File: src/rtl/prach_pkg.sv
// Shared constants and types for the PRACH HB2 polyphase packer.
package prach_pkg;
  localparam int unsigned NumChannel = 32;
  localparam int unsigned DataWidth  = 16;
  localparam int unsigned ChnWidth   = 8;
  localparam int unsigned AddrWidth  = $clog2(NumChannel);

  typedef logic signed [DataWidth-1:0] sample_t;
  typedef logic [ChnWidth-1:0]         chn_t;
  typedef logic [AddrWidth-1:0]        addr_t;

  typedef enum logic {
    PH_EVEN = 1'b0,
    PH_ODD  = 1'b1
  } phase_e;

  function automatic logic chn_legal(input chn_t c);
    return 32'(c) < NumChannel;
  endfunction
endpackage

File: src/rtl/prach_hb2_pack_if.sv
// TDM sample stream in, paired-sample stream out, plus sync and error flag.
interface prach_hb2_pack_if;
  import prach_pkg::*;

  sample_t din_d;
  logic    din_dv;
  chn_t    din_chn;
  logic    sync_in;
  sample_t dout_dp1;
  sample_t dout_dp2;
  logic    dout_dv;
  chn_t    dout_chn;
  logic    sync_out;
  logic    err_chn;

  modport master (
    output din_d, din_dv, din_chn, sync_in,
    input  dout_dp1, dout_dp2, dout_dv, dout_chn, sync_out, err_chn
  );

  modport slave (
    input  din_d, din_dv, din_chn, sync_in,
    output dout_dp1, dout_dp2, dout_dv, dout_chn, sync_out, err_chn
  );
endinterface

File: src/rtl/prach_sdp_ram.sv
// Simple dual-port RAM holding one even sample per channel; registered read, no reset.
module prach_sdp_ram
  import prach_pkg::*;
(
  input  logic    clk,
  input  logic    we,
  input  addr_t   waddr,
  input  sample_t wdata,
  input  logic    re,
  input  addr_t   raddr,
  output sample_t rdata
);
  sample_t mem_q [NumChannel];
  sample_t rdata_q;

  always_ff @(posedge clk) begin
    if (we) mem_q[waddr] <= wdata;
    if (re) rdata_q <= mem_q[raddr];
  end

  assign rdata = rdata_q;
endmodule

File: src/rtl/prach_hb2_pack.sv
// Pairs consecutive per-channel samples of a TDM stream into (even, odd) beats
// for the HB2 decimator; two-cycle latency, sync_in realigns all channel phases.
module prach_hb2_pack
  import prach_pkg::*;
(
  input logic              clk,
  input logic              rst,
  prach_hb2_pack_if.slave  bus
);
  phase_e  phase_q [NumChannel];
  phase_e  phase_d [NumChannel];
  logic    wr_en_q, wr_en_d;
  addr_t   wr_addr_q, wr_addr_d;
  sample_t wr_data_q, wr_data_d;
  logic    s1_dv_q, s1_dv_d;
  chn_t    s1_chn_q, s1_chn_d;
  sample_t s1_dp1_q, s1_dp1_d;
  logic    s1_byp_q, s1_byp_d;
  sample_t s1_byp_data_q, s1_byp_data_d;
  logic    dout_dv_q, dout_dv_d;
  chn_t    dout_chn_q, dout_chn_d;
  sample_t dout_dp1_q, dout_dp1_d;
  sample_t dout_dp2_q, dout_dp2_d;
  logic    sync1_q, sync1_d;
  logic    sync_out_q, sync_out_d;
  logic    err_q, err_d;

  addr_t   chn_idx;
  logic    chn_ok;
  logic    beat_ok;
  logic    is_odd;
  sample_t ram_rdata;

  // Even writes land one cycle late from wr_*_q, so an odd read of the same
  // channel in that cycle must take dp2 from wr_data_q instead of the RAM.
  prach_sdp_ram u_ram (
    .clk   (clk),
    .we    (wr_en_q),
    .waddr (wr_addr_q),
    .wdata (wr_data_q),
    .re    (is_odd),
    .raddr (chn_idx),
    .rdata (ram_rdata)
  );

  always_comb begin
    chn_idx = bus.din_chn[AddrWidth-1:0];
    chn_ok  = chn_legal(bus.din_chn);
    beat_ok = bus.din_dv && chn_ok;
    is_odd  = beat_ok && !bus.sync_in && (phase_q[chn_idx] == PH_ODD);

    phase_d = phase_q;
    if (bus.sync_in) begin
      for (int unsigned i = 0; i < NumChannel; i++) phase_d[i] = PH_EVEN;
    end
    if (beat_ok) phase_d[chn_idx] = is_odd ? PH_EVEN : PH_ODD;

    wr_en_d   = beat_ok && !is_odd;
    wr_addr_d = chn_idx;
    wr_data_d = bus.din_d;

    s1_dv_d       = is_odd;
    s1_chn_d      = s1_chn_q;
    s1_dp1_d      = s1_dp1_q;
    s1_byp_d      = s1_byp_q;
    s1_byp_data_d = s1_byp_data_q;
    if (is_odd) begin
      s1_chn_d      = bus.din_chn;
      s1_dp1_d      = bus.din_d;
      s1_byp_d      = wr_en_q && (wr_addr_q == chn_idx);
      s1_byp_data_d = wr_data_q;
    end

    dout_dv_d  = s1_dv_q;
    dout_chn_d = dout_chn_q;
    dout_dp1_d = dout_dp1_q;
    dout_dp2_d = dout_dp2_q;
    if (s1_dv_q) begin
      dout_chn_d = s1_chn_q;
      dout_dp1_d = s1_dp1_q;
      dout_dp2_d = s1_byp_q ? s1_byp_data_q : ram_rdata;
    end

    sync1_d    = bus.sync_in;
    sync_out_d = sync1_q;
    err_d      = err_q | (bus.din_dv && !chn_ok);
  end

  always_ff @(posedge clk or posedge rst) begin
    if (rst) begin
      for (int unsigned i = 0; i < NumChannel; i++) phase_q[i] <= PH_EVEN;
      wr_en_q       <= 1'b0;
      wr_addr_q     <= '0;
      wr_data_q     <= '0;
      s1_dv_q       <= 1'b0;
      s1_chn_q      <= '0;
      s1_dp1_q      <= '0;
      s1_byp_q      <= 1'b0;
      s1_byp_data_q <= '0;
      dout_dv_q     <= 1'b0;
      dout_chn_q    <= '0;
      dout_dp1_q    <= '0;
      dout_dp2_q    <= '0;
      sync1_q       <= 1'b0;
      sync_out_q    <= 1'b0;
      err_q         <= 1'b0;
    end else begin
      phase_q       <= phase_d;
      wr_en_q       <= wr_en_d;
      wr_addr_q     <= wr_addr_d;
      wr_data_q     <= wr_data_d;
      s1_dv_q       <= s1_dv_d;
      s1_chn_q      <= s1_chn_d;
      s1_dp1_q      <= s1_dp1_d;
      s1_byp_q      <= s1_byp_d;
      s1_byp_data_q <= s1_byp_data_d;
      dout_dv_q     <= dout_dv_d;
      dout_chn_q    <= dout_chn_d;
      dout_dp1_q    <= dout_dp1_d;
      dout_dp2_q    <= dout_dp2_d;
      sync1_q       <= sync1_d;
      sync_out_q    <= sync_out_d;
      err_q         <= err_d;
    end
  end

  assign bus.dout_dv  = dout_dv_q;
  assign bus.dout_chn = dout_chn_q;
  assign bus.dout_dp1 = dout_dp1_q;
  assign bus.dout_dp2 = dout_dp2_q;
  assign bus.sync_out = sync_out_q;
  assign bus.err_chn  = err_q;
endmodule

File: src/flat_wrapper.sv
// flat-port wrapper written by rule: the top's interface ports become plain ports
module prach_hb2_pack_flat import prach_pkg::*;
  (clk, rst, bus_din_d, bus_din_dv, bus_din_chn, bus_sync_in, bus_dout_dp1, bus_dout_dp2, bus_dout_dv, bus_dout_chn, bus_sync_out, bus_err_chn);
  prach_hb2_pack_if bus_i ();
  input logic clk;
  input logic rst;
  input wire logic [$bits(bus_i.din_d)-1:0] bus_din_d;
  input wire logic [$bits(bus_i.din_dv)-1:0] bus_din_dv;
  input wire logic [$bits(bus_i.din_chn)-1:0] bus_din_chn;
  input wire logic [$bits(bus_i.sync_in)-1:0] bus_sync_in;
  output wire logic [$bits(bus_i.dout_dp1)-1:0] bus_dout_dp1;
  output wire logic [$bits(bus_i.dout_dp2)-1:0] bus_dout_dp2;
  output wire logic [$bits(bus_i.dout_dv)-1:0] bus_dout_dv;
  output wire logic [$bits(bus_i.dout_chn)-1:0] bus_dout_chn;
  output wire logic [$bits(bus_i.sync_out)-1:0] bus_sync_out;
  output wire logic [$bits(bus_i.err_chn)-1:0] bus_err_chn;
  assign bus_i.din_d = bus_din_d;
  assign bus_i.din_dv = bus_din_dv;
  assign bus_i.din_chn = bus_din_chn;
  assign bus_i.sync_in = bus_sync_in;
  assign bus_dout_dp1 = bus_i.dout_dp1;
  assign bus_dout_dp2 = bus_i.dout_dp2;
  assign bus_dout_dv = bus_i.dout_dv;
  assign bus_dout_chn = bus_i.dout_chn;
  assign bus_sync_out = bus_i.sync_out;
  assign bus_err_chn = bus_i.err_chn;
  prach_hb2_pack u_core (.clk(clk), .rst(rst), .bus(bus_i));
endmodule
File: config.mk
export PLATFORM = asap7
export DESIGN_NAME = prach_hb2_pack_flat
export DESIGN_NICKNAME = d
export VERILOG_FILES = /design/src/rtl/prach_pkg.sv /design/src/rtl/prach_hb2_pack_if.sv /design/src/rtl/prach_sdp_ram.sv /design/src/rtl/prach_hb2_pack.sv /design/src/flat_wrapper.sv
export SDC_FILE = /design/constraint.sdc
export NUM_CORES = 1
export LEC_CHECK = 0
export BUFFER_PORTS_ARGS = -buffer_cell BUFx2_ASAP7_75t_R
export CAP_MARGIN = 5
export CORE_ASPECT_RATIO = 2
export CORE_MARGIN = 3
export CORE_UTILIZATION = 38
export CORNER = TC
export DETAILED_ROUTE_END_ITERATION = 16
export PLACE_DENSITY = 0.63
export REMOVE_ABC_BUFFERS = 1
export SETUP_SLACK_MARGIN = 40.0
export SYNTH_ARGS = -nofsm -noshare
export SYNTH_HDL_FRONTEND = slang
export SYNTH_SLANG_ARGS = --single-unit
File: constraint.sdc
# times in ps, capacitances in fF
create_clock -name clk -period 1190 [get_ports clk]
set_input_delay 238 -clock clk [delete_from_list [all_inputs] [get_ports clk]]
set_output_delay 238 -clock clk [all_outputs]
set_load 1 [all_outputs]
# [After elaboration in Yosys (flattened, before gate mapping)]
# Memory sizes are Yosys's and may differ from the RTL's. A register that Yosys moved wholly into a read port is not among the register bits.
# Cells that the tools add are included.
[word_totals] regBits=140 ram_bits=512 in_bits=28 output_inout_bits=43 word_cells=76 n_memories=1
[memory_table] name="u_core.u_ram.mem_q" depth=32 width=16 read_ports=1 rd_clocked_by_memory_dff=1 write_ports=1 line="prach_sdp_ram.sv:13" source="sample_t mem_q [NumChannel];"
[classes] magnitude_cmp=3 n_eq_ne=1 muxes=12 n_bitwise=2 reduce_logical=10
[ops] operator="$mux W32" count=2
[ops] operator="$bwmux W32" count=1
[ops] operator="$mux W16" count=1
[ops] operator="$lt A8 B6 Y1 const B" count=1
[ops] operator="$logic_and A1 B1 Y1" count=7
[ops] operator="$ge A6 B6 Y1 const B" count=1
[ops] operator="$lt A6 B1 Y1 const B" count=1
[ops] operator="$mux W1" count=6
[ops] operator="$not A5 Y6" count=1
[ops] operator="$bmux W1 S5" count=1
[ops] operator="$demux W1 S5" count=1
[ops] operator="$eq A5 B5 Y1" count=1
[ops] operator="$logic_not A1 Y1" count=3
[ops] operator="$or A1 B1 Y1" count=1

# [Longest topological paths before layout]
# Gate-level depths: netlist of the first run.
[depth] word_depth=8 ltp_mapped=11 mapped_depth_nobuf=8

# [Modules after synthesis]
# From an unflattened synthesis of the first run, not the netlist that was laid out.
[unflattened] cells_unflattened=3477 area_unflattened_um2=455.596
[modules_own_cells] module="prach_sdp_ram" n_inst=1 cells_per_inst=2704 area_each_um2=345.284 seq_area_each_um2=153.965
[modules_own_cells] module="prach_hb2_pack" n_inst=1 cells_per_inst=773 area_each_um2=110.312 seq_area_each_um2=53.071

# [Least setup slack after synthesis of the first run]
# OpenSTA, ideal clock, no wires.
[synth_timing] path_type="input-to-reg" from="input bus_din_chn[1]" to="register u_core.s1_byp_q" setup_ps=25.2 arrival_ps=481.7 path_slack_ps=683.1 path_stages=11 cell_sequence="BUFx6f BUFx3 OR2x2 OAI21x1 AO221x1 AOI22x1 AO21x1 BUFx3 BUFx6f OR4x1 OAI21x1"
[synth_between] elab_chain_len=5 elab_cells_between_ends=10 classes_between="order compare: 1; eq/ne: 1; mux: 3; bitwise: 1; reduce/logical: 4"
[synth_rtl] element="start, declared" line="flat_wrapper.sv:9" source="input wire logic [$bits(bus_i.din_chn)-1:0] bus_din_chn;"
[synth_rtl] element="$not A5 Y6 (implied by the code)" line="prach_hb2_pack.sv:50" source="is_odd = beat_ok && !bus.sync_in && (phase_q[chn_idx] == PH_ODD);"
[synth_rtl] element="$bmux W1 S5" line="prach_hb2_pack.sv:50"
[synth_rtl] element="$mux W1 (implied by the code) (2 in series)" line="prach_hb2_pack.sv:50"
[synth_rtl] element="$logic_and A1 B1 Y1" line="prach_hb2_pack.sv:50"
[synth_rtl] element="end signal, assigned" line="prach_hb2_pack.sv:115" source="s1_byp_q <= s1_byp_d;"
[synth_rtl] element="end, declared" line="prach_hb2_pack.sv:18" source="logic s1_byp_q, s1_byp_d;"
# Several ways; a longest one is shown, not always the timed one. The select of a mux whose other input is x is not followed.
# A chain may end at the register's enable or synchronous reset.

# [Worst setup path after layout of the first run]
[layout_timing] from="input bus_din_chn[1]" to="register u_core.u_ram.rdata_q[9], in the netlist u_core.u_ram.rdata[9], read port of u_core.u_ram.mem_q"
[layout_between] elab_chain_len=5 elab_cells_between_ends=8 classes_between="order compare: 1; mux: 3; bitwise: 1; reduce/logical: 3"
[layout_rtl] element="$not A5 Y6 (implied by the code)" line="prach_hb2_pack.sv:50"
[layout_rtl] element="$bmux W1 S5" line="prach_hb2_pack.sv:50"
[layout_rtl] element="$mux W1 (implied by the code) (2 in series)" line="prach_hb2_pack.sv:50"
[layout_rtl] element="$logic_and A1 B1 Y1" line="prach_hb2_pack.sv:50"
[layout_rtl] element="end, declared" line="prach_sdp_ram.sv:14" source="sample_t rdata_q;"
# Several ways; a longest one is shown, not always the timed one. The select of a mux whose other input is x is not followed.

==> metrics.md, run 1 <==
| Metric | Value |
|---|---|
| Run status | complete, no violations |
| Detail Placement HPWL | roughly 7400 µm |
| Setup TNS after final layout | 0 ps |
| Min setup slack post-route | 477.7 ps |
| Largest buffer count on any clock path | 3 |
| Cell mode on critical path | OA21x2 |
| Endpoint of the worst-slack reg-to-reg timing path | u_core.u_ram.mem_q[12][1] |
| Reg2Reg Setup Slack | around 750 ps |
| Worst-case hold path end point | u_core.bus.sync_out |
| Power density of the placed cells | between 3000 and 4000 nW/µm² |
| Overall die height | between 50 and 60 µm |
| Placeable core area | approximately 1200 µm² |
| GRT Overall Usage | 0.07847 |
| Clock Skews | between 10 and 15 ps |
| Synthesized instance count | 3442 |
| Num rows | 180 |
| Worst-path cell chain | BUFx8, BUFx6f, BUFx3, NAND2x1, OA211x2, OA21x2, OR4x1, OR5x1, OA21x2 |
| Seq pwr share | 0.496 |
| Slowest cell on the critical path | BUFx3 |
| Hold crit path type | reg -> reg |
| Cts bufs inserted | 30 |
| Worst-Skew Late Latency | approximately 94 ps |
| Number of iterations in the first detailed-routing pass | 4 |
| Cell type group with the largest total delay on the critical path | buffers and inverters |
| Post-CTS repair timing setup buffer count | 0 |
| Pin count of the biggest net entering global routing | about 110 |
| CTS tree | built |
| Startpoint-to-endpoint class of the critical path | in -> reg |
| Count of hold buffers inserted by post-cts repair | 0 |
| Remaining design rule violation count | 0 |
| P_leak | 435.2 nW |
| Post-place setup slack | around 480 ps |
| CTS H-tree depth | 1 |
| Count of filler cells inserted in the layout | about 5700 |
| Mean cell area of the mapped netlist | 0.1320 µm² |
| Total gr overflow | 0 |
| Startpoint of the lowest-slack register-to-register path | u_core.wr_addr_q[0] |
| Clock Pin Slew Worst Setup and Hold Paths | 17 ps |
| Buf/Inv on CP | 3 |
| Unrepaired setup endpoints after global routing | false |
| P_sw | ~0.00038 W |
| Max-slew violation total from the final report | 0 |
| WL final | 11420 µm |
| Unique cell type count in the Yosys netlist | 26 |
| Final weighted congestion in routability-driven placement | roughly 0.58 |
| Maximum frequency from static timing analysis | roughly 1400 MHz |
| Initial DRC count | 794 |
| Clk Tree Root Cell | BUFx16f |
| Synth warnings | 1 |
| Area grow syn2layout | 4.508% |
| Number of cells in the design after placement | 3752 |
| Async SR Flop Fraction | 0.2096 |
| Power Internal | 0.001156 W |
| Number of global-route vias before repair | 26605 |
| I/O pin count | 71 |
| Initial cell density of the core | 0.3831 |
| Worst max-slew margin expressed relative to the limit | 0.1864 |
| Antenna-violating nets left | 0 |
| Number of setup violations in the final report | 0 |
| Clk pwr share | 0.352 |
| Combinational Power Share | 0.152 |
| Cell area after technology mapping | 454.4 µm² |
| Ratio of final minimum period to clock period | 0.5985 |
| Portion of the post-synthesis area used by sequential elements | 0.4556 |
| Worst min-delay path startpoint | u_core.sync1_q |
| Post-cts sizing count | 0 |
| Routed vias | 30570 |
| Share of layout cells above drive strength 1 | 0.3597 |
| Number of sinks on the clock net | 668 |
| Floorplan die area | 1672 µm² |
| Data arrival time at the worst-slack endpoint | 791 ps |
| Number of diodes added for antenna fixing | 0 |
| Drt via density | 8.030 |
| Most used flip-flop cell after synthesis | DFFHQNx1 |
| Number of instances on the worst hold path | 1 |
| Crit path capture type | flip-flop |
| Hold Violations, Final | 0 |
| Flops & latches, synth | 668 |
| Highest cell delay on the worst timing path | 106 ps |
| NumNets Final | 3453 |
| Slew of the pin with the lowest slew margin | 260.4 ps |
| Worst supply voltage drop on vdd | 1.837 mV |
| PortBufs | 70 |
| CP Launch Type | primary input |
| Critical path peak fanout | 113 |
| Reported max-cap violation count | 0 |
| Register-to-Register Path Depth | 5 |
| Wire length of the first global-routing pass | between 15000 and 20000 µm |
| Net Sw Frac | 0.2490 |
| Non-filler cells, final | 3807 |
| Routed wire length per instance | roughly 3 µm |
| Overall die width | 30.45 µm |
| Shortest clock period the worst path allows after layout | 712.3 ps |
| Required time of the critical path | 1269 ps |
-- worst reg2reg max path: stages, from the launching register on --
cell,delay [ps]
DFFASRHQNx1,81
INVx1,31
OR3x1,72
BUFx3,72
NOR2x1,126
OA21x2,55
-- logic make-up after synthesis --
| kind of cell | Yosys count | share of synthesized area |
|---|---|---|
| AOI/OAI and AO/OA | 1214 | 0.2815 |
| xor gates and xnor gates | 5 | 0.001765 |
| buffers and inverters | 659 | 0.08733 |
| DFF | 668 | 0.4556 |
| other | 1 | 0.00009625 |
| and+or+nand+nor | 895 | 0.1737 |
-- per-layer routing --
metal	global-route usage	routed length [µm]
M2	0.1588	3988
M6	0	0
M3	0.1939	6535
M5	0.01154	189
M4	0.007854	706
M7	0	0
-- how the worst max path moves through the flow --
stage	from	end	slack, ps	cells after the start
after CTS	bus_din_chn[1]	u_core.u_ram.rdata[9]	571	9
after floorplan	bus_din_chn[0]	u_core.s1_byp_data_q[0]	239	8
final	bus_din_chn[1]	u_core.u_ram.rdata[9]	478	9
after detailed placement	bus_din_chn[1]	u_core.u_ram.rdata[9]	480	9
after global placement	bus_din_chn[1]	u_core.u_ram.rdata[9]	487	9
after global routing	bus_din_chn[1]	u_core.u_ram.rdata[9]	500	9
-- cell usage after synthesis, types with 10 or more instances --
cell | instances | area, µm²
OR4x1 | 24 | 2.449
OR5x1 | 10 | 1.166
INVx1 | 344 | 15.05
BUFx2 | 270 | 19.68
NAND2x1 | 630 | 55.11
AND3x1 | 29 | 2.537
OA21x2 | 744 | 75.93
OA211x2 | 267 | 31.14
BUFx3 | 27 | 2.362
OAI21x1 | 22 | 2.566
DFFHQNx1 | 528 | 154.0
AO21x1 | 139 | 12.16
DFFASRHQNx1 | 140 | 53.07
OR3x1 | 153 | 13.38
OAI22x1 | 32 | 4.666
OR2x2 | 35 | 3.062
-- power by group through the flow --
stage | sequential [W] | combinational (W) | clock [W]
6_report | 0.000763 | 0.000234 | 0.000542
5_1_grt | 0.000765 | 0.000247 | 0.000560
4_1_cts | 0.000764 | 0.000235 | 0.000544
3_5_place_dp | 0.000786 | 0.000234 | 0
3_3_place_gp | 0.000786 | 0.000233 | 0
2_1_floorplan | 0.000784 | 0.000174 | 0
-- placed cells by master, fill, tap and decap left out, types with 3 or more instances in the layout --
| cell type | count |
|---|---|
| BUFx8 | 3 |
| OR2x2 | 35 |
| INVx5 | 3 |
| OR3x1 | 153 |
| BUFx4f | 3 |
| XNOR2x2 | 5 |
| BUFx6f | 9 |
| NOR2x1 | 9 |
| OA211x2 | 267 |
| AND2x2 | 5 |
| AO221x1 | 8 |
| OAI22x1 | 32 |
| BUFx3 | 45 |
| OAI21x1 | 22 |
| INVx2 | 4 |
| OA21x2 | 744 |
| TIEHIx1 | 140 |
| DFFASRHQNx1 | 140 |
| DFFHQNx1 | 528 |
| OR4x1 | 24 |
| BUFx16f | 3 |
| BUFx24 | 33 |
| OR5x1 | 10 |
| BUFx2 | 70 |
| INVx4 | 4 |
| NAND2x1 | 630 |
| AO21x1 | 138 |
| INVx1 | 342 |
| AND3x1 | 29 |
-- cell type report --
type,count,area (µm²),area share
timing repair buffer,124,10.82,0.02278
clock inverter,11,1.458,0.003070
clock buffer,43,16.01,0.03371
inverter,347,15.29,0.03220
tie,140,6.124,0.01289
sequential,668,207.0,0.4359
tap,360,10.50,0.02210
multi-input combinational,2114,207.7,0.4373
-- stage by stage --
step	power [W]	hold slack, ps	utilization	area [µm²]
floorplan	0.0009573	46.63	-	436.0
global placement	0.001019	47.44	0.3853	457.0
detailed placement	0.001020	47.29	0.3853	457.0
CTS	0.001543	47.78	0.4000	474.5
global route	0.001572	51.78	0.4004	474.9
finish	0.001540	48.16	0.4004	474.9
-- registers in the layout, indices dropped and copies added (netlist names), 5 cells and up --
signal	cells
u_core.u_ram.mem_q	512
u_core.s1_chn_q	8
u_core.bus.dout_dp2	16
u_core.bus.dout_dp1	16
u_core.u_ram.rdata	16
u_core.s1_dp1_q	16
u_core.wr_data_q	16
u_core.bus.dout_chn	8
u_core.s1_byp_data_q	16
u_core.wr_addr_q	5
u_core.phase_q	32
Power figures use the tool's default switching activity.
==> inputs of run 2 (changes only) <==
--- a/config.mk
+++ b/config.mk
@@ -5,6 +5,7 @@
 export SDC_FILE = /design/constraint.sdc
 export NUM_CORES = 1
 export LEC_CHECK = 0
+export ABC_AREA = 1
 export BUFFER_PORTS_ARGS = -buffer_cell BUFx2_ASAP7_75t_R
 export CAP_MARGIN = 5
 export CORE_ASPECT_RATIO = 2
@@ -12,7 +13,7 @@
 export CORE_UTILIZATION = 38
 export CORNER = TC
 export DETAILED_ROUTE_END_ITERATION = 16
-export PLACE_DENSITY = 0.63
+export PLACE_DENSITY = 0.65
 export REMOVE_ABC_BUFFERS = 1
 export SETUP_SLACK_MARGIN = 40.0
 export SYNTH_ARGS = -nofsm -noshare
==> constraint.sdc (replaced) <==
# times in ps, capacitances in fF
create_clock -name clk -period 600 [get_ports clk]
set_input_delay 120 -clock clk [delete_from_list [all_inputs] [get_ports clk]]
set_output_delay 120 -clock clk [all_outputs]
set_load 1 [all_outputs]
==> metrics.md, run 2 <==
| Metric | Value |
|---|---|
| Critical path peak fanout | between 40 and 50 |
| Number of iterations in the first detailed-routing pass | 4 |
| Portion of the post-synthesis area used by sequential elements | 0.4380 |
| I/O pin count | about 70 |
| Worst-Skew Late Latency | between 90 and 100 ps |
| Number of setup violations in the final report | 0 |
| Worst max-slew margin expressed relative to the limit | 0.2193 |
| Routed length on M3 | ~6600 µm |
| Synthesized instance count | roughly 3500 |
| Routed vias | 29772 |
| Cell types occupying the most area after synthesis | DFFHQNx1, NAND2x1, DFFASRHQNx1 |
| Reg2Reg Setup Slack | 216 ps |
| Pin count of the biggest net entering global routing | 69 |
| Final weighted congestion in routability-driven placement | 0.5733 |
| P_leak | ~450 nW |
| Unrepaired setup endpoints after global routing | false |
| Area fraction of the dominant cell type after synthesis | 0.3257 |
| Data arrival time at the worst-slack endpoint | 530 ps |
| Largest register by flop count | u_core.u_ram.mem_q |
| Hold Violations, Final | 0 |
| Largest buffer count on any clock path | 3 |
| Shortest clock period the worst path allows after layout | ~450 ps |
| Most common cell in the netlist | NAND2x1 |
| PortBufs | 70 |
| Drt via density | roughly 7.5 |
| WL final | 11450 µm |
| Flip-flop count of the largest register, all copies and words added | 512 |
| Total gr overflow | 0 |
| Most used flip-flop cell after synthesis | DFFHQNx1 |
| Commonest cells after routing, fill and taps aside | NAND2x1, DFFHQNx1, OA21x2 |
| NumNets Final | 3607 |
| Startpoint of the lowest-slack register-to-register path | u_core.wr_addr_q[0] |
| Largest area contributor in the synthesized netlist | DFFHQNx1 |
| Remaining design rule violation count | 0 |
| Worst supply voltage drop on vdd | 2.929 mV |
| Critical path launch point | bus_din_chn[0] |
| DRT M2 WL | around 3900 µm |
| Wire length of the first global-routing pass | around 17000 µm |
| Hold crit path type | in -> reg |
| Min setup slack post-route | 149.4 ps |
| Startpoint-to-endpoint class of the critical path | in -> reg |
| Endpoint of the worst-slack reg-to-reg timing path | u_core.u_ram.mem_q[9][12] |
| Clock Pin Slew Worst Setup and Hold Paths | 20 ps |
| Slew of the pin with the lowest slew margin | 249.8 ps |
| Async SR Flop Fraction | 0.2096 |
| Clock Skews | 12.77 ps |
| Overall die width | around 31 µm |
| Area grow syn2layout | 5.024% |
| Initial DRC count | about 600 |
| Max-slew violation total from the final report | 0 |
| Leading cell type in the layout, fill and taps excluded | NAND2x1 |
| Floorplan die area | 1729 µm² |
| Share of layout cells above drive strength 1 | 0.1968 |
| Number of global-route vias before repair | 26668 |
| Run status | complete, no violations |
| CTS H-tree depth | 1 |
| Clk Tree Root Cell | BUFx16f |
| Number of diodes added for antenna fixing | 0 |
| Overall die height | 55.88 µm |
| Register-to-Register Path Depth | 6 |
| Mean cell area of the mapped netlist | 0.1345 µm² |
| Post-place setup slack | 93.27 ps |
| Required time of the critical path | 680 ps |
| GRT Overall Usage | 0.07744 |
| Ratio of final minimum period to clock period | 0.7510 |
| Power density of the placed cells | between 5000 and 6000 nW/µm² |
| Wire length on M4 | 770 µm |
| Uppermost routed layer | M5 |
| Reported max-cap violation count | 0 |
| Post-cts sizing count | 0 |
| Routed wire length per instance | 2.884 µm |
| Post-CTS repair timing setup buffer count | 0 |
| Num rows | 183 |
| Detail Placement HPWL | 7746 µm |
| CP Launch Type | primary input |
| Cts bufs inserted | 30 |
| End-of-flow core utilization | 0.4036 |
| Crit path capture type | flip-flop |
| Count of hold buffers inserted by post-cts repair | 0 |
| Critical path destination | u_core.u_ram.rdata[1] |
| Unique cell type count in the Yosys netlist | 33 |
| Synth warnings | 1 |
| Placeable core area | between 1000 and 1500 µm² |
| Count of filler cells inserted in the layout | 5954 |
| Cell area after technology mapping | about 470 µm² |
| Antenna-violating nets left | 0 |
| Flops & latches, synth | 668 |
| Maximum frequency from static timing analysis | 2219 MHz |
| Regs by FF count | u_core.u_ram.mem_q (512), u_core.phase_q (32) |
| Initial cell density of the core | 0.3843 |
| CTS tree | built |
| Number of sinks on the clock net | 668 |
| Top post-synthesis cells by count | NAND2x1, DFFHQNx1, OA21x2, INVx1, OAI21x1 |
==> run 2: logic make-up (layout without fill, tap and decap cells) <==
group | after synthesis | in the layout | synth area share
simple gates | 1106 | 1106 | 0.2181
xor+xnor | 5 | 5 | 0.001696
flops | 668 | 668 | 0.4380
compound gates | 1103 | 1103 | 0.2549
buf+inv | 631 | 581 | 0.08720
other cells | 1 | 140 | 0.00009254
==> run 2: worst min-delay path by stage <==
stage                        start                    to  cells past startpoint
floorplan           u_core.sync1_q   u_core.bus.sync_out                      1
global placement    u_core.sync1_q   u_core.bus.sync_out                      1
detailed placement  u_core.sync1_q   u_core.bus.sync_out                      1
CTS                   bus_din_d[6]   u_core.wr_data_q[6]                      1
global route         bus_din_d[11]  u_core.wr_data_q[11]                      1
finish               bus_din_d[11]  u_core.wr_data_q[11]                      1
==> run 2: worst max-delay path, stage by stage <==
cell and delay, ps:
BUFx3 32, BUFx6f 41, NOR2x2 46, BUFx6f 34, NAND2x1 46, OAI21x1 22
OAI21x1 18, NAND2x1 15, NOR2x1 15, NAND2x1 14, NAND2x2 17, NAND2x2 9
==> run 2: final cells by class <==
cell class	instances	area, µm²	share of cell area
multi-input combinational	2214	224.4	0.4520
sequential	668	207.0	0.4170
inverter	358	16.14	0.03251
timing repair buffer	167	15.12	0.03046
clock buffer	42	14.90	0.03002
tap	366	10.67	0.02150
tie	140	6.124	0.01234
clock inverter	14	2.056	0.004141
==> run 2: through the flow <==
step / power, W / TNS (ps) / instance area, µm² / std cells / hold WS, ps
after floorplan: 0.001631 / -74687 / 453.6 / 3380 / 46.63
after global placement: 0.001659 / 0 / 479.5 / 3913 / 48.45
after detailed placement: 0.001660 / 0 / 479.5 / 3913 / 48.91
after CTS: 0.002657 / 0 / 496.4 / 3969 / 16.62
after global routing: 0.002700 / 0 / 496.4 / 3969 / 19.51
final: 0.002648 / 0 / 496.4 / 3969 / 29.25
==> run 2: power by group <==
part / internal (W) / total [W] / switching (W)
combinational: 0.000111 / 0.000278 / 0.000167
clock: 0.000566 / 0.00103 / 0.000466
sequential: 0.00129 / 0.00134 / 0.0000448
==> run 2: metal layers <==
| metal | GRT usage | vias to the layer above |
|---|---|---|
| M6 | 0 | 0 |
| M4 | 0.01228 | 115 |
| M3 | 0.1902 | 1202 |
| M7 | 0 | - |
| M2 | 0.1533 | 17210 |
| M1 | - | 11245 |
| M5 | 0.01180 | 0 |
==> inputs of run 3 (changes only) <==
--- a/config.mk
+++ b/config.mk
@@ -5,7 +5,7 @@
 export SDC_FILE = /design/constraint.sdc
 export NUM_CORES = 1
 export LEC_CHECK = 0
-export ABC_AREA = 1
+export ABC_AREA = 0
 export BUFFER_PORTS_ARGS = -buffer_cell BUFx2_ASAP7_75t_R
 export CAP_MARGIN = 5
 export CORE_ASPECT_RATIO = 2
@@ -13,7 +13,7 @@
 export CORE_UTILIZATION = 38
 export CORNER = TC
 export DETAILED_ROUTE_END_ITERATION = 16
-export PLACE_DENSITY = 0.65
+export PLACE_DENSITY = 0.63
 export REMOVE_ABC_BUFFERS = 1
 export SETUP_SLACK_MARGIN = 40.0
 export SYNTH_ARGS = -nofsm -noshare
==> constraint.sdc (replaced) <==
# times in ps, capacitances in fF
create_clock -name clk -period 440 [get_ports clk]
set_input_delay 88 -clock clk [delete_from_list [all_inputs] [get_ports clk]]
set_output_delay 88 -clock clk [all_outputs]
set_load 1 [all_outputs]
==> metrics.md, run 3 (synthesized netlist as in run 1, its figures left out) <==
| Metric | Value |
|---|---|
| Clock Skews | 11.01 ps |
| Number of sinks on the clock net | about 670 |
| Uppermost routed layer | M7 |
| Hold Violations, Final | 0 |
| GRT Overall Usage | 0.07805 |
| Largest register by flop count | u_core.u_ram.mem_q |
| Antenna-violating nets left | 0 |
| Share of layout cells above drive strength 1 | 0.3771 |
| Regs by FF count | u_core.u_ram.mem_q (512), u_core.phase_q (32) |
| Register-to-Register Path Depth | 5 |
| Clk Tree Root Cell | BUFx16f |
| CP Launch Type | primary input |
| Cts bufs inserted | 30 |
| Floorplan die area | 1672 µm² |
| P_leak | 453.4 nW |
| Count of filler cells inserted in the layout | about 5600 |
| CTS tree | built |
| Routed length on M3 | 6424 µm |
| Slew of the pin with the lowest slew margin | 177.2 ps |
| Num rows | 180 |
| Clock Pin Slew Worst Setup and Hold Paths | ~18 ps |
| DRT M2 WL | 3936 µm |
| Number of setup violations in the final report | 0 |
| I/O pin count | 71 |
| Hold crit path type | in -> async |
| CTS H-tree depth | 1 |
| Largest buffer count on any clock path | 3 |
| Required time of the critical path | between 500 and 600 ps |
| Shortest clock period the worst path allows after layout | 382.6 ps |
| Multi-input combinational cell area | 207.7 µm² |
| Post-place setup slack | -3.299 ps |
| Area grow syn2layout | 6.725% |
| Ratio of final minimum period to clock period | 0.8694 |
| Run status | complete, no violations |
| Reported max-cap violation count | 0 |
| Leading cell type in the layout, fill and taps excluded | OA21x2 |
| Wire length of the first global-routing pass | 16440 µm |
| Placeable core area | 1186 µm² |
| Routed wire length per instance | 2.905 µm |
| Initial cell density of the core | 0.3831 |
| Number of global-route vias before repair | 26358 |
| Post-CTS repair timing setup buffer count | 0 |
| Remaining design rule violation count | 0 |
| Overall die width | 30.45 µm |
| Startpoint-to-endpoint class of the critical path | in -> reg |
| Setup TNS after final layout | 0 ps |
| Number of iterations in the first detailed-routing pass | 4 |
| Wire length on M4 | between 600 and 700 µm |
| PortBufs | 70 |
| WL final | 11340 µm |
| Min setup slack post-route | 57.45 ps |
| Worst max-slew margin expressed relative to the limit | 0.4463 |
| Max-slew violation total from the final report | 0 |
| Critical path peak fanout | 30 |
| Data arrival time at the worst-slack endpoint | 463 ps |
| Drt via density | 7.853 |
| Commonest cells after routing, fill and taps aside | OA21x2, NAND2x1, DFFHQNx1 |
| Initial DRC count | 685 |
| Flip-flop count of the largest register, all copies and words added | 512 |
| Power density of the placed cells | 8650 nW/µm² |
| Startpoint of the lowest-slack register-to-register path | u_core.wr_addr_q[2] |
| Overall die height | around 55 µm |
| Final weighted congestion in routability-driven placement | 0.6197 |
| Number of diodes added for antenna fixing | 0 |
| Maximum frequency from static timing analysis | 2614 MHz |
| Total gr overflow | 0 |
| Pin count of the biggest net entering global routing | 61 |
| Storage element area | 207.0 µm² |
| Critical path launch point | bus_din_chn[1] |
| Worst supply voltage drop on vdd | between 5 and 6 mV |
| Crit path capture type | flip-flop |
| Routed vias | 30652 |
| Worst-Skew Late Latency | between 90 and 100 ps |
| Unrepaired setup endpoints after global routing | false |
| Detail Placement HPWL | around 7800 µm |
| NumNets Final | 3547 |
==> run 3: changes by cell type in the layout (fill, tap and decap cells not counted), moves of 56 or more <==
cell / before / now
OA21x2: 353 / 744
OAI21x1: 334 / 22
OA211x2: 0 / 267
NOR2x1: 273 / 9
NAND2x2: 105 / 0
OAI22x1: 128 / 32
AO21x1: 232 / 138
OR3x1: 67 / 153
AOI21x1: 56 / 0
==> run 3: repair_timing <==
item | CTS | global route
hold endpoints to repair | 16 | 0
hold buffers | 16 | 0
resized for setup | 0 | 0
==> run 3: metal layers <==
layer / vias to the layer above / track usage
M7: - / 0
M6: 2 / 0
M5: 2 / 0.01647
M4: 118 / 0.008242
M3: 1296 / 0.1894
M2: 17741 / 0.1572
M1: 11493 / -
==> run 3: cell type report <==
type,count,area share
multi-input cells,2114,0.4282
flip-flops and latches,668,0.4269
repair buffers,218,0.04299
clock buffers,51,0.03517
inverters,347,0.03154
well taps,360,0.02165
tie cells,140,0.01263
clock inverters,5,0.0009319
==> run 3: metrics by stage <==
stage | instance area (µm²) | power, W | hold WS (ps) | instances | utilization
2_1_floorplan | 436.0 | 0.002588 | 46.63 | 3269 | -
3_3_place_gp | 466.3 | 0.002770 | 49.21 | 3831 | 0.3931
3_5_place_dp | 466.3 | 0.002774 | 48.10 | 3831 | 0.3931
4_1_cts | 485.0 | 0.004214 | 5.884 | 3903 | 0.4089
5_1_grt | 485.0 | 0.004290 | 7.405 | 3903 | 0.4089
6_report | 485.0 | 0.004195 | 13.76 | 3903 | 0.4089
==> run 3: power by group <==
group | switching (W) | leakage, nW | internal [W]
Clock | 0.000620 | 27.7 | 0.000862
Combinational | 0.000314 | 286 | 0.000337
Sequential | 0.0000890 | 139 | 0.00197
==> run 3: path summary, 6_finish.rpt <==
kind	end	slack [ps]
min reg2reg	u_core.bus.sync_out	47
max reg2reg	u_core.u_ram.mem_q[24][1]	64
max in group asynchronous	u_core.bus.dout_chn[5]	287
max	u_core.u_ram.rdata[4]	57
min in group clk	u_core.wr_data_q[9]	16
min	u_core.phase_q[15]	14
==> run 3: worst max-delay path, cell delays in order <==
cell	delay [ps]
BUFx8	30
BUFx24	34
BUFx10	46
NAND2x1	13
OA211x2	36
OA21x2	24
OR4x1	52
OR5x1	61
OA21x2	32
